`src/rtl/digit_board_if.sv`:
```
// Write-request bus shared by the game-logic (A) and keypad (B) requesters.
interface digit_board_if;
  logic       a_req;
  logic [3:0] a_slot;
  logic [3:0] a_data;
  logic       a_gnt;
  logic       b_req;
  logic [3:0] b_slot;
  logic [3:0] b_data;
  logic       b_gnt;

  modport master (
    output a_req, a_slot, a_data, b_req, b_slot, b_data,
    input  a_gnt, b_gnt
  );

  modport slave (
    input  a_req, a_slot, a_data, b_req, b_slot, b_data,
    output a_gnt, b_gnt
  );
endinterface

```
`src/rtl/digit_board_ctrl.sv`:
```
// Twelve-slot digit board: round-robin write arbitration into a working copy,
// frame-synchronous publishing to the renderer, optional blinking cursor slot.
module digit_board_ctrl #(
  parameter int unsigned BLINK_FRAMES = 30
) (
  input  logic          clk,
  input  logic          rst,
  input  logic          frame_start,
  input  logic          clr,
  digit_board_if.slave  wr,
  input  logic          cursor_en,
  input  logic [3:0]    cursor_slot,
  output logic [47:0]   numbers_concat,
  output logic          pending
);

  localparam logic [7:0] BlinkLast = 8'(BLINK_FRAMES - 1);

  typedef enum logic [0:0] {StArb, StWrite} state_e;

  state_e      state_q, state_d;
  logic        sel_q, sel_d;    // 1: port B owns the current WRITE
  logic        last_q, last_d;  // 1: B won the most recent grant
  logic        a_gnt_q, a_gnt_d;
  logic        b_gnt_q, b_gnt_d;
  logic [3:0]  working_q [12];
  logic [3:0]  working_d [12];
  logic [47:0] pub_q, pub_d;
  logic        pending_q, pending_d;
  logic [7:0]  cnt_q, cnt_d;
  logic        blink_on_q, blink_on_d;

  logic        win_b;
  logic        wr_en;
  logic        wr_valid;
  logic [3:0]  wr_slot;
  logic [3:0]  wr_data;
  logic        blank_cursor;

  // Arbiter
  always_comb begin
    state_d = state_q;
    sel_d   = sel_q;
    last_d  = last_q;
    a_gnt_d = 1'b0;
    b_gnt_d = 1'b0;
    win_b   = 1'b0;
    unique case (state_q)
      StArb: begin
        if (wr.a_req || wr.b_req) begin
          // On contention the loser of the previous grant goes first
          win_b   = wr.b_req && (!wr.a_req || !last_q);
          sel_d   = win_b;
          last_d  = win_b;
          a_gnt_d = !win_b;
          b_gnt_d = win_b;
          state_d = StWrite;
        end
      end
      StWrite: state_d = StArb;
      default: state_d = StArb;
    endcase
  end

  // Working copy, publishing, blink and pending tracking
  always_comb begin
    wr_en        = (state_q == StWrite);
    wr_slot      = sel_q ? wr.b_slot : wr.a_slot;
    wr_data      = sel_q ? wr.b_data : wr.a_data;
    wr_valid     = wr_en && (wr_slot < 4'd12);
    blank_cursor = cursor_en && (cursor_slot < 4'd12) && !blink_on_q;

    working_d = working_q;
    if (clr) begin
      for (int i = 0; i < 12; i++) working_d[i] = 4'hF;
    end
    if (wr_valid) working_d[wr_slot] = wr_data;

    pub_d      = pub_q;
    cnt_d      = cnt_q;
    blink_on_d = blink_on_q;
    if (frame_start) begin
      for (int i = 0; i < 12; i++) begin
        pub_d[47 - 4*i -: 4] = (blank_cursor && cursor_slot == 4'(i)) ? 4'hF : working_q[i];
      end
      if (cnt_q == BlinkLast) begin
        cnt_d      = 8'd0;
        blink_on_d = !blink_on_q;
      end else begin
        cnt_d = cnt_q + 8'd1;
      end
    end

    if (wr_valid || clr) begin
      pending_d = 1'b1;
    end else if (frame_start) begin
      pending_d = 1'b0;
    end else begin
      pending_d = pending_q;
    end
  end

  always_ff @(posedge clk) begin
    if (rst) begin
      state_q    <= StArb;
      sel_q      <= 1'b0;
      last_q     <= 1'b1;
      a_gnt_q    <= 1'b0;
      b_gnt_q    <= 1'b0;
      for (int i = 0; i < 12; i++) working_q[i] <= 4'hF;
      pub_q      <= 48'hFFFF_FFFF_FFFF;
      pending_q  <= 1'b0;
      cnt_q      <= 8'd0;
      blink_on_q <= 1'b1;
    end else begin
      state_q    <= state_d;
      sel_q      <= sel_d;
      last_q     <= last_d;
      a_gnt_q    <= a_gnt_d;
      b_gnt_q    <= b_gnt_d;
      working_q  <= working_d;
      pub_q      <= pub_d;
      pending_q  <= pending_d;
      cnt_q      <= cnt_d;
      blink_on_q <= blink_on_d;
    end
  end

  assign wr.a_gnt         = a_gnt_q;
  assign wr.b_gnt         = b_gnt_q;
  assign numbers_concat   = pub_q;
  assign pending          = pending_q;

endmodule

```
`src/flat_wrapper.sv`:
```
// flat-port wrapper written by rule: the top's interface ports become plain ports
module digit_board_ctrl_flat 
#(
  parameter int unsigned BLINK_FRAMES = 30
)
  (clk, rst, frame_start, clr, cursor_en, cursor_slot, numbers_concat, pending, wr_a_req, wr_a_slot, wr_a_data, wr_b_req, wr_b_slot, wr_b_data, wr_a_gnt, wr_b_gnt);
  digit_board_if wr_i ();
  input  logic clk;
  input  logic rst;
  input  logic frame_start;
  input  logic clr;
  input  logic cursor_en;
  input  logic [3:0] cursor_slot;
  output logic [47:0] numbers_concat;
  output logic pending;
  input wire logic [$bits(wr_i.a_req)-1:0] wr_a_req;
  input wire logic [$bits(wr_i.a_slot)-1:0] wr_a_slot;
  input wire logic [$bits(wr_i.a_data)-1:0] wr_a_data;
  input wire logic [$bits(wr_i.b_req)-1:0] wr_b_req;
  input wire logic [$bits(wr_i.b_slot)-1:0] wr_b_slot;
  input wire logic [$bits(wr_i.b_data)-1:0] wr_b_data;
  output wire logic [$bits(wr_i.a_gnt)-1:0] wr_a_gnt;
  output wire logic [$bits(wr_i.b_gnt)-1:0] wr_b_gnt;
  assign wr_i.a_req = wr_a_req;
  assign wr_i.a_slot = wr_a_slot;
  assign wr_i.a_data = wr_a_data;
  assign wr_i.b_req = wr_b_req;
  assign wr_i.b_slot = wr_b_slot;
  assign wr_i.b_data = wr_b_data;
  assign wr_a_gnt = wr_i.a_gnt;
  assign wr_b_gnt = wr_i.b_gnt;
  digit_board_ctrl #(.BLINK_FRAMES(BLINK_FRAMES)) u_core (.clk(clk), .rst(rst), .frame_start(frame_start), .clr(clr), .wr(wr_i), .cursor_en(cursor_en), .cursor_slot(cursor_slot), .numbers_concat(numbers_concat), .pending(pending));
endmodule
```
`config.mk`:
```
export PLATFORM = asap7
export DESIGN_NAME = digit_board_ctrl_flat
export DESIGN_NICKNAME = d
export VERILOG_FILES = /design/src/rtl/digit_board_if.sv /design/src/rtl/digit_board_ctrl.sv /design/src/flat_wrapper.sv
export SDC_FILE = /design/constraint.sdc
export NUM_CORES = 1
export LEC_CHECK = 0
export BUFFER_PORTS_ARGS = -buffer_cell BUFx2_ASAP7_75t_R
export CAP_MARGIN = 20
export CORE_ASPECT_RATIO = 0.6
export CORE_MARGIN = 2
export CORE_UTILIZATION = 54
export CORNER = BC
export CTS_BUF_LIST = BUFx2_ASAP7_75t_R
export DETAILED_ROUTE_END_ITERATION = 8
export GPL_TIMING_DRIVEN = 0
export HOLD_SLACK_MARGIN = 10.0
export PLACE_DENSITY_LB_ADDON = 0.2
export SETUP_SLACK_MARGIN = 20.0
export SLEW_MARGIN = 40
export SYNTH_ARGS = -nofsm -noshare
export SYNTH_HDL_FRONTEND = slang
export SYNTH_SLANG_ARGS = --single-unit
```
`constraint.sdc`:
```
# times in ps, capacitances in fF
create_clock -name clk -period 200 [get_ports clk]
set_clock_uncertainty 10 [all_clocks]
set_input_delay 30 -clock clk [delete_from_list [all_inputs] [get_ports clk]]
set_output_delay 30 -clock clk [all_outputs]
set_load 0.5 [all_outputs]
```
---- Yosys cells after proc, flatten, opt, wreduce, memory -nomap -nowiden ----
Index checks and enable logic that the tools add are counted.
storage, ports and cells
  flip-flop bits (word level) ............. 111
  output and inout port bits .............. 51
cells by class
  $add $sub $neg .......................... 1
  magnitude comparators ................... 4
  equal/unequal tests ..................... 12
  mux-type cells .......................... 24
  bitwise operators ....................... 3
  reductions and logical operators ........ 29
operators with widths
  kind                                                       count
  2-to-1 mux 48 bit                                          2
  2-to-1 mux 4 bit                                           15
  bitwise mux 48 bit                                         1
  logical AND 1 bit                                          17
  demux 4 bit (select 4 bit)                                 1
  equality test 4 x 3 -> 1 bit (second input constant)       4
  equality test 4 bit (second input constant)                4
  adder 8 x 1 -> 8 bit (second input constant)               1
  equality test 4 x 2 -> 1 bit (second input constant)       2
  equality test 8 x 5 -> 1 bit (second input constant)       1
  < comparator 4 bit (second input constant)                 2
  2-to-1 mux 8 bit                                           1
  greater-or-equal comparator 5 bit (second input constant)  1
  < comparator 5 x 1 -> 1 bit (second input constant)        1
  NOT 4 -> 5 bit                                             1
  equality test 4 x 1 -> 1 bit (second input constant)       1
  zero test 1 bit                                            4
  zero test 4 bit                                            1
  AND reduction 2 bit                                        2
  logical OR 1 bit                                           3
  2-to-1 mux 1 bit                                           3
  OR reduction 3 bit                                         1
  NOT 1 bit                                                  2
  case mux 1 bit (2 select lines)                            1
  nonzero test 2 bit                                         1

---- Depth between registers and ports, before layout ----
Gate-level depths: netlist of the first run.
  word-level depth ........................ 8
  gate-level depth with buffers ........... 6
  depth with buffers taken out ............ 4

---- Least setup slack after synthesis of the first run ----
Ideal clock, no wire load.
  kind .................................... flip-flop to flip-flop
  start point ............................. register u_core.sel_q
  end point ............................... register u_core.working_q[24] (netlist bit)
  library setup time ...................... 15.1 ps
  data arrival time ....................... 165.2 ps
  data required time ...................... 174.9 ps
  path slack .............................. 9.7 ps
  cell stages (with the launch flop) ...... 6
  clock period less this slack ............ 190.3 ps
  cells stage by stage .................... DFFHQNx1 > BUFx3 > OR4x1 > BUFx4f > AOI22x1 > OA21x2
between the ends
  longest elaborated chain between the ends .. 8
ends and longest elaborated chain
  item                                                                                                           RTL line                 text
  start: declaration                                                                                             digit_board_ctrl.sv:22   logic sel_q, sel_d;
  start signal: assignment                                                                                       digit_board_ctrl.sv:117  sel_q <= sel_d;
  2-to-1 mux 4 bit                                                                                               digit_board_ctrl.sv:68   wr_slot = sel_q ? wr.b_slot : wr.a_slot;
  NOT 4 -> 5 bit (not written as such)                                                                           digit_board_ctrl.sv:77   if (wr_valid) working_d[wr_slot] = wr_data;
  greater-or-equal comparator 5 bit (not written as such) / < comparator 5 x 1 -> 1 bit (equally long branches)  digit_board_ctrl.sv:77
  logical AND 1 bit (not written as such)                                                                        digit_board_ctrl.sv:77
  2-to-1 mux 4 bit (not written as such)                                                                         digit_board_ctrl.sv:77
  demux 4 bit (select 4 bit)                                                                                     digit_board_ctrl.sv:77
  bitwise mux 48 bit                                                                                             digit_board_ctrl.sv:77
  2-to-1 mux 48 bit (*)                                                                                          digit_board_ctrl.sv:77
  end signal: assignment                                                                                         digit_board_ctrl.sv:121  working_q <= working_d;
  end: declaration                                                                                               digit_board_ctrl.sv:26   logic [3:0] working_q [12];
Mark *: on every way between the ends. The rest lies on a longest branch, timed or not.
A chain may end at the register's enable or synchronous reset.

---- Final worst setup path of the first run ----
  start point ............................. register u_core.sel_q
  end point ............................... register u_core.working_q[5] (netlist bit)
The elaborated chain is that of the path after synthesis.

==> impl_metrics.yaml, run 1 <==
run_status:
  status: "finished, final reports clean"
min_path:
  min_path_type: "input pin to flip-flop"
setup_path:
  r2r_slack_ps: 5
  slowest_delay_ps: 58
  worst-path-buf-inv: 3
  start_kind: "flip-flop"
  endpoint_kind: "flip-flop"
  path_max_fanout: 8
  crit_arrival_ps: 229
  crit_chain: "INVx3 > BUFx6f > OR4x2 > BUFx6f > AOI22x1 > OA21x2"
  crit_family: "flip-flops"
  crit_slowest_cell: "DFFHQNx2"
  path_common_cell: "BUFx6f"
  path_class: "flip-flop to flip-flop"
  worstPathRequired_ps: 234
floorplanning:
  top_level_ports: 78
  die_y_microns: 13.6
  dieArea_sq_um: 271
  core.rowCount: 34
  die_w_microns: 20.0
  initial_core_util_pct: 56.6
  core_sq_um: 146
cells_and_area:
  final_cell_mix: "BUFx2 (131), DFFHQNx1 (110), NAND2x1 (85)"
  syn_to_final_growth_pct: 14.4
  final_common_cell: "BUFx2"
  final_cell_area_sq_um: 94.4
  nets: 782
  drive_gt1_share_pct: 39.1
  antenna_cells: 0
timing:
  final-max-slew-violation-count: 0
  fin_crit_ps: 195
  rsz0062_at_grt: "true"
  tightestPinTransition_ps: 60.8
  fin_crit_sh_pct: 97.5
  fmax_mhz: 5130
  slew_headroom_pct: 81.0
  hold_viol_final: 0
  final-setup-viol-count: 0
  layout_setup_ws_ps: 5.03
  setup-tns-final_ps: 0
place:
  placed_area_sq_um: 90.3
  place_congestion: 0.577
  io_buffers: 76
  dp_worst_setup_slack_ps: 0.0338
  hpwl_microns: 1420
clocking:
  clk_pin_slew_worst_paths_ps: 41
  insertion_delay_ps: 55
  cts_made_buffers: 9
  cts.path.max_buffers: 2
  htreeDepth: 3
  clock_sinks: 111
  cts_root_buf: "BUFx2"
  cts_tree: "done"
power_and_ir_drop:
  power.density_nw_per_um2: 15000
  leakage_nw: 64.6
  ir_drop_mv: 5.85
  fin_total_pwr_mw: 1.41
run:
  drv_cap: 0
logic_synthesis:
  yosys.area.top_type: "DFFHQNx1"
  synth_comb_area_leader: "compound AO/OA/AOI/OAI gates"
  synth.area.top_cells: "DFFHQNx1 (39%), NAND2x1 (9.0%), OA21x2 (6.3%)"
  synth_compound_area_share_pct: 27.1
  yosys_register_bits: 111
  yosys_warnings: 1
  synthAdderAreaFrac_pct: 0
  syn-cell-area_sq_um: 82.5
  syn_nets: 666
  netlist.area_leader.share_pct: 39.2
  syn_area_per_cell_sq_um: 0.129
  synth-xor-area-share_pct: 0.777
  yosysUniqueCellTypes: 31
  synthCells: 639
  synth_simple_gate_area_share_pct: 23.8
  ys_seq_area_share_pct: 39.2
grt:
  grt.total_usage_pct: 8.13
  gr-total-overflow: 0
  grt_pass1_vias: 5709
  grt_start_max_net_pins: 18
  grt_pass1_wl_microns: 2880
detailed_routing:
  drtAntennaViolNets: 0
  wl_per_cell_microns: 2.25
  vias: 6220
  drc: 0
  m2_length_microns: 793
  routed-wl-m4_microns: 262
  drtIter0Drc: 165
  firstDrtPassIters: 4
  finalWirelength_microns: 1860
  m3_length_microns: 755
  post_drt_via_cell_ratio: 7.51
[logic make-up (layout without fill, tap and decap cells)]
family | Yosys count | in the layout
AOI/OAI and AO/OA | 177 | 177
buffers and inverters | 129 | 250
xor gates and xnor gates | 4 | 4
and+or+nand+nor | 218 | 218
DFF | 111 | 111
[synth_stat cells]
cell type	instances
AO22x1	1
OR2x2	4
AND5x1	2
AO21x1	30
NAND2x1	85
AND4x1	4
BUFx6f	3
OA21x2	51
BUFx3	9
AO32x1	5
AO221x1	24
AND3x1	38
XOR2x2	2
OAI21x1	30
AND2x2	41
OR4x1	17
OR5x1	5
OR4x2	1
DFFHQNx1	111
OA31x2	1
AOI21x1	8
OR3x1	15
NOR2x1	6
AO211x2	20
INVx3	1
AOI22x1	6
INVx1	78
BUFx2	36
XNOR2x2	2
OA211x2	1
BUFx4f	2
[final cells by class]
cell class	count	area, sq um
Inverter	79	3.48
Timing Repair Buffer	105	8.02
Fill cell	761	51.3
Tap cell	68	1.98
Clock inverter	6	0.452
Sequential cell	111	32.4
Buffer	50	4.74
Clock buffer	10	0.729
Multi-Input combinational cell	399	42.7
[sequential cells by signal, indices dropped and copies added, names as in the netlist]
signal                 flops
u_core.blink_on_q          1
u_core.last_q              1
u_core.pending             1
u_core.working_q          48
u_core.wr.b_gnt            1
u_core.state_q             1
u_core.cnt_q               8
u_core.sel_q               1
u_core.wr.a_gnt            1
u_core.numbers_concat     48
[path summary, 6_finish.rpt]
kind                        startpoint                         to  depth (start not counted)
max reg2reg               u_core.sel_q        u_core.working_q[5]                          6
min reg2reg  u_core.numbers_concat[12]  u_core.numbers_concat[12]                          2
min                       wr_b_slot[3]             u_core.pending                          5
max                       u_core.sel_q        u_core.working_q[5]                          6
[stage by stage]
step	hold slack, ps	utilization, %	cells
floorplan	29.3	-	639
global placement	36.7	62.0	783
detailed placement	36.8	62.0	783
CTS	11.4	64.7	827
global route	10.3	64.8	828
finish	12.9	64.8	828
[where the power goes]
| group | total, mW | switching (mW) | leakage (nW) | internal [mW] |
|---|---|---|---|---|
| registers | 0.850 | 0.00673 | 14.3 | 0.843 |
| clock network | 0.367 | 0.282 | 0.745 | 0.0850 |
| logic | 0.196 | 0.118 | 49.6 | 0.0775 |
[repair_timing]
action,4_1_cts,5_1_grt
endpoints found under the hold margin,23,0
hold buffers,18,0
cloned,2,1
setup endpoints to repair,48,47
setup buffers,8,0
gates resized for setup,21,4
pin swaps,9,6
[tightest hold or removal path, cell delays in order]
cell,delay [ps]
BUFx2,13
AO32x1,17
OA21x2,14
BUFx2,12
NOR2x1,6
[metal layers]
metal / up-vias / track usage [%] / part of all wire (%)
M3: 477 / 14.1 / 41
M6: 0 / 0 / 0
M7: - / 0 / 0
M4: 65 / 4.30 / 14
M2: 3273 / 19.6 / 43
M1: 2405 / - / -
M5: 0 / 1.80 / 2.7
Power figures use the tool's default switching activity.
==> run 2: changes to the inputs <==
- CORE_UTILIZATION: 54 -> 40
==> run 2 against run 1 <==
The flow now finishes with violations (setup timing). Routed wire length increased by 7.0%. Critical path depth did not move. Critical path type unchanged. Register-to-register slack got worse by 6 ps. Largest cell class unchanged. Clock-buffer cell count is 1 lower. Clock power grew 11%. Worst setup slack lost 6.0 ps. Global-route usage fell by 1.2 points. Via count shrank 0.56%. First-iteration DRC count is 59% lower.
==> impl_metrics.yaml, run 2 (synthesized netlist as in run 1, its figures left out) <==
detailed_routing:
  drc: 0
  wl_per_cell_microns: 2.32
  vias: 6185
  finalWirelength_microns: 1990
  drtIter0Drc: 67
  firstDrtPassIters: 4
  drtAntennaViolNets: 0
  post_drt_via_cell_ratio: 7.22
cells_and_area:
  fin_cells: 857
  nets: 799
  final_common_cell: "BUFx2"
  syn_to_final_growth_pct: 17.1
  final_cell_mix: "BUFx2 (141), DFFHQNx1 (109), NAND2x1 (85)"
  antenna_cells: 0
  drive_gt1_share_pct: 40.9
  fillers: 1067
  final_cell_area_sq_um: 96.7
setup_path:
  worst-path-buf-inv: 3
  path_common_cell: "BUFx6f"
  slowest_delay_ps: 59
  path_class: "flip-flop to flip-flop"
  path_max_fanout: 6
  worstPathRequired_ps: 236
  crit_slowest_cell: "DFFHQNx2"
  crit_chain: "INVx3 > BUFx6f > OR4x2 > BUFx6f > AOI22x1 > OA21x2"
  crit_family: "flip-flops"
  crit_arrival_ps: 237
  start_kind: "flip-flop"
  endpoint_kind: "flip-flop"
  r2r_slack_ps: -0.9
clocking:
  cts_made_buffers: 9
  cts_root_buf: "BUFx2"
  clk_pin_slew_worst_paths_ps: 42
  clock_sinks: 111
  cts_tree: "done"
  insertion_delay_ps: 57
  htreeDepth: 3
  cts.path.max_buffers: 2
power_and_ir_drop:
  leakage_nw: 66.6
  power.density_nw_per_um2: 15100
  ir_drop_mv: 4.48
min_path:
  min_path_type: "input pin to flip-flop"
floorplanning:
  initial_core_util_pct: 41.4
  dieArea_sq_um: 341
  die_y_microns: 15.1
  top_level_ports: 78
  core_sq_um: 199
  core.rowCount: 40
  die_w_microns: 22.5
timing:
  fin_crit_ps: 201
  layout_setup_ws_ps: -0.927
  tightestPinTransition_ps: 56.8
  rsz0062_at_grt: "true"
  final-setup-viol-count: 3
  slew_headroom_pct: 82.3
  hold_viol_final: 0
  fmax_mhz: 4980
  fin_crit_sh_pct: 100
  final-max-slew-violation-count: 0
grt:
  grt.total_usage_pct: 6.92
  grt_start_max_net_pins: 20
  grt_pass1_vias: 5548
  grt_pass1_wl_microns: 3010
  gr-total-overflow: 0
place:
  io_buffers: 76
  placed_area_sq_um: 90.6
  dp_cells: 795
  place_congestion: 0.569
  hpwl_microns: 1500
run_status:
  status: "complete, but fails checks"
  violations: "setup timing"
run:
  drv_cap: 0
-- run 2: cell types whose count changed in the layout (fill, tap and decap cells not counted), sizes merged --
| cell | previous run | this run |
|---|---|---|
| BUF | 165 | 181 |
| CKINVDC | 0 | 1 |
-- run 2: cell type report --
type / count / area [sq um] / share of cell area [%]
clock buffers: 9 / 0.656 / 0.679
inverters: 79 / 3.48 / 3.60
flip-flops and latches: 111 / 32.4 / 33.5
plain buffers: 50 / 4.80 / 4.96
repair buffers: 122 / 9.40 / 9.73
multi-input cells: 399 / 42.7 / 44.2
well taps: 80 / 2.33 / 2.41
clock inverters: 7 / 0.904 / 0.935
-- run 2: layer usage --
layer	vias to the layer above	global-route usage [%]	wire, microns
M6	0	0	0
M2	3286	17.8	899
M5	0	1.26	45
M4	62	3.57	247
M3	398	11.4	800
M7	-	0	0
M1	2439	-	-
-- run 2: repair_timing --
item,CTS,global route
setup endpoints to repair,48,49
gates resized for setup,23,11
pin swaps,14,16
cloned,3,1
endpoints found under the hold margin,31,8
setup buffers,11,2
hold buffers,25,4
-- run 2: worst reg2reg max path: stages, from the launching register on --
cell      delay (ps)
DFFHQNx2          59
INVx3             12
BUFx6f            16
OR4x2             35
BUFx6f            19
AOI22x1           19
OA21x2            21
-- run 2: metrics by stage --
stage / power (mW) / TNS (ps) / hold WS, ps / setup slack (ps) / util, %
3_5_place_dp: 1.06 / -17.4 / 36.8 / -2.17 / 45.4
4_1_cts: 1.46 / 0 / 10.1 / 3.78 / 48.0
6_report: 1.46 / -2.00 / 14.3 / -0.927 / 48.5
2_1_floorplan: 1.01 / 0 / 29.3 / 12.3 / -
5_1_grt: 1.50 / -8.60 / 10.8 / -2.64 / 48.5
3_3_place_gp: 1.05 / -3.35 / 36.7 / -1.24 / 45.4
-- run 2: final timing paths --
check	startpoint	to	cells after the start
worst max-delay path	u_core.sel_q	u_core.working_q[23]	6
worst min-delay path	wr_b_req	u_core.last_q	6
worst max register to register	u_core.sel_q	u_core.working_q[23]	6
worst min register to register	u_core.working_q[6]	u_core.numbers_concat[6]	2
-- run 2: power breakdown --
part           leakage [nW]  switching, mW  internal, mW  total (mW)
Combinational          51.3          0.121        0.0837       0.205
Sequential             14.3        0.00680         0.844       0.851
Clock                 0.942          0.313        0.0933       0.406
Total                  66.6          0.441          1.02        1.46
==> run 3: changes to the inputs <==
==> constraint.sdc (replaced) <==
# times in ps, capacitances in fF
create_clock -name clk -period 200 [get_ports clk]
set_clock_uncertainty 10 [all_clocks]
set_input_delay 20 -clock clk [delete_from_list [all_inputs] [get_ports clk]]
set_output_delay 20 -clock clk [all_outputs]
set_load 0.5 [all_outputs]
==> run 3 against run 2 <==
The run still ends with setup timing unresolved. Cell area up 1.8%. Utilization up 0.88 points. Non-clock buffer count rose by 24. Clock-buffer cell count stayed put. Combinational power increased by 6%. Routed wire length increased by 2.2%. Total power is 0.91% higher. Critical endpoint unchanged. Largest cell class unchanged. Largest power group unchanged.
==> impl_metrics.yaml, run 3 (synthesized netlist as in run 1, its figures left out) <==
cells_and_area:
  final_common_cell: "BUFx2"
  final_cell_area_sq_um: 98.4
  final_cell_mix: "BUFx2 (165), DFFHQNx1 (108), NAND2x1 (85)"
  fillers: 1061
  nets: 823
  syn_to_final_growth_pct: 19.3
  drive_gt1_share_pct: 42.8
  antenna_cells: 0
clocking:
  htreeDepth: 3
  cts_made_buffers: 9
  cts_root_buf: "BUFx2"
  cts.path.max_buffers: 2
  clock_sinks: 111
  cts_tree: "done"
  insertion_delay_ps: 57
  clk_pin_slew_worst_paths_ps: 42
timing:
  hold_ws_ps: 13.0
  tightestPinTransition_ps: 58.1
  slew_headroom_pct: 81.9
  fin_crit_sh_pct: 100
  layout_setup_ws_ps: -0.977
  setup-tns-final_ps: -2.38
  final-setup-viol-count: 4
  hold_viol_final: 0
  fin_crit_ps: 201
  rsz0062_at_grt: "true"
  fmax_mhz: 4980
  final-max-slew-violation-count: 0
detailed_routing:
  drc: 0
  drtIter0Drc: 95
  wl_per_cell_microns: 2.31
  drtAntennaViolNets: 0
  firstDrtPassIters: 4
  top_layer: "M5"
  routed-wl-m4_microns: 234
  post_drt_via_cell_ratio: 7.26
  vias: 6394
  m2_length_microns: 924
  finalWirelength_microns: 2040
  m3_length_microns: 829
run:
  drv_cap: 0
run_status:
  status: "complete, but fails checks"
  violations: "setup timing"
setup_path:
  path_max_fanout: 6
  crit_arrival_ps: 237
  worstReg2RegStart: "u_core.sel_q"
  cp-startpoint: "u_core.sel_q"
  r2r_end: "u_core.working_q[23]"
  worstPathRequired_ps: 236
  worst_r2r_path_depth: 6
  start_kind: "flip-flop"
  r2r_slack_ps: -1
  path_class: "flip-flop to flip-flop"
  endpoint_kind: "flip-flop"
min_path:
  hold_end: "u_core.working_q[33]"
  worstHoldPathCells: 5
  min_path_type: "input pin to flip-flop"
  hp-start: "wr_a_slot[1]"
grt:
  grt_start_max_net_pins: 20
  grt.total_usage_pct: 7.05
  grt_pass1_wl_microns: 3070
  gr-total-overflow: 0
  grt_pass1_vias: 5668
floorplanning:
  core_sq_um: 199
  core.rowCount: 40
  dieArea_sq_um: 341
  initial_core_util_pct: 41.4
  die_w_microns: 22.5
  die_y_microns: 15.1
  top_level_ports: 78
place:
  placed_area_sq_um: 90.6
  hpwl_microns: 1500
  place_congestion: 0.569
  io_buffers: 76
power_and_ir_drop:
  ir_drop_mv: 4.30
  leakage_nw: 67.7
  fin_total_pwr_mw: 1.48
  power.density_nw_per_um2: 15000
[run 3: changes by cell type in the layout (fill, tap and decap cells not counted)]
cell and delta:
BUFx2 +24, DFFHQNx1 -1, DFFHQNx2 +1
[run 3: worst max-delay path by stage]
stage,endpoint,cells past startpoint
after floorplan,u_core.working_q[4],6
after global placement,u_core.working_q[21],5
after detailed placement,u_core.working_q[22],6
after CTS,u_core.working_q[20],6
after global routing,u_core.working_q[23],6
final,u_core.working_q[23],6
[run 3: per-stage QoR]
step                setup WS [ps]  utilization, %  std cells
global placement            -1.24            45.4        795
finish                     -0.977            49.4        881
global route                -3.48            49.4        881
floorplan                    12.3               -        639
CTS                          3.78            48.9        874
detailed placement          -2.17            45.4        795
[run 3: where the power goes]
| group | leakage [nW] | switching (mW) | internal, mW |
|---|---|---|---|
| combinational | 52.4 | 0.125 | 0.0920 |
| clock | 0.942 | 0.314 | 0.0934 |
| sequential | 14.4 | 0.00681 | 0.844 |
| total | 67.7 | 0.446 | 1.03 |
[run 3: layer usage]
layer	up-vias	GRT usage, %
M1	2487	-
M4	63	3.48
M3	430	11.8
M6	0	0
M2	3414	18.1
M7	-	0
M5	0	1.21
[run 3: layout make-up]
| class | instances | area [sq um] | share of cell area, % |
|---|---|---|---|
| clock buffers | 9 | 0.656 | 0.666 |
| plain buffers | 50 | 4.80 | 4.87 |
| multi-input cells | 399 | 42.7 | 43.4 |
| repair buffers | 146 | 11.2 | 11.3 |
| well taps | 80 | 2.33 | 2.37 |
| flip-flops and latches | 111 | 32.4 | 32.9 |
| clock inverters | 7 | 0.904 | 0.918 |
| inverters | 79 | 3.48 | 3.54 |
[run 3: critical path, stage by stage, from the launching register on]
cell and delay [ps]:
DFFHQNx2 59, INVx3 11, BUFx6f 15, OR4x2 34, BUFx6f 18, AOI22x1 18
OA21x2 20
[run 3: repair_timing]
action / 4_1_cts / 5_1_grt
hold buffers: 49 / 4
resized for setup: 23 / 12
setup endpoints to repair: 48 / 50
gates cloned: 3 / 1
setup buffers: 11 / 2
hold endpoints to repair: 80 / 9
pin swaps: 14 / 16
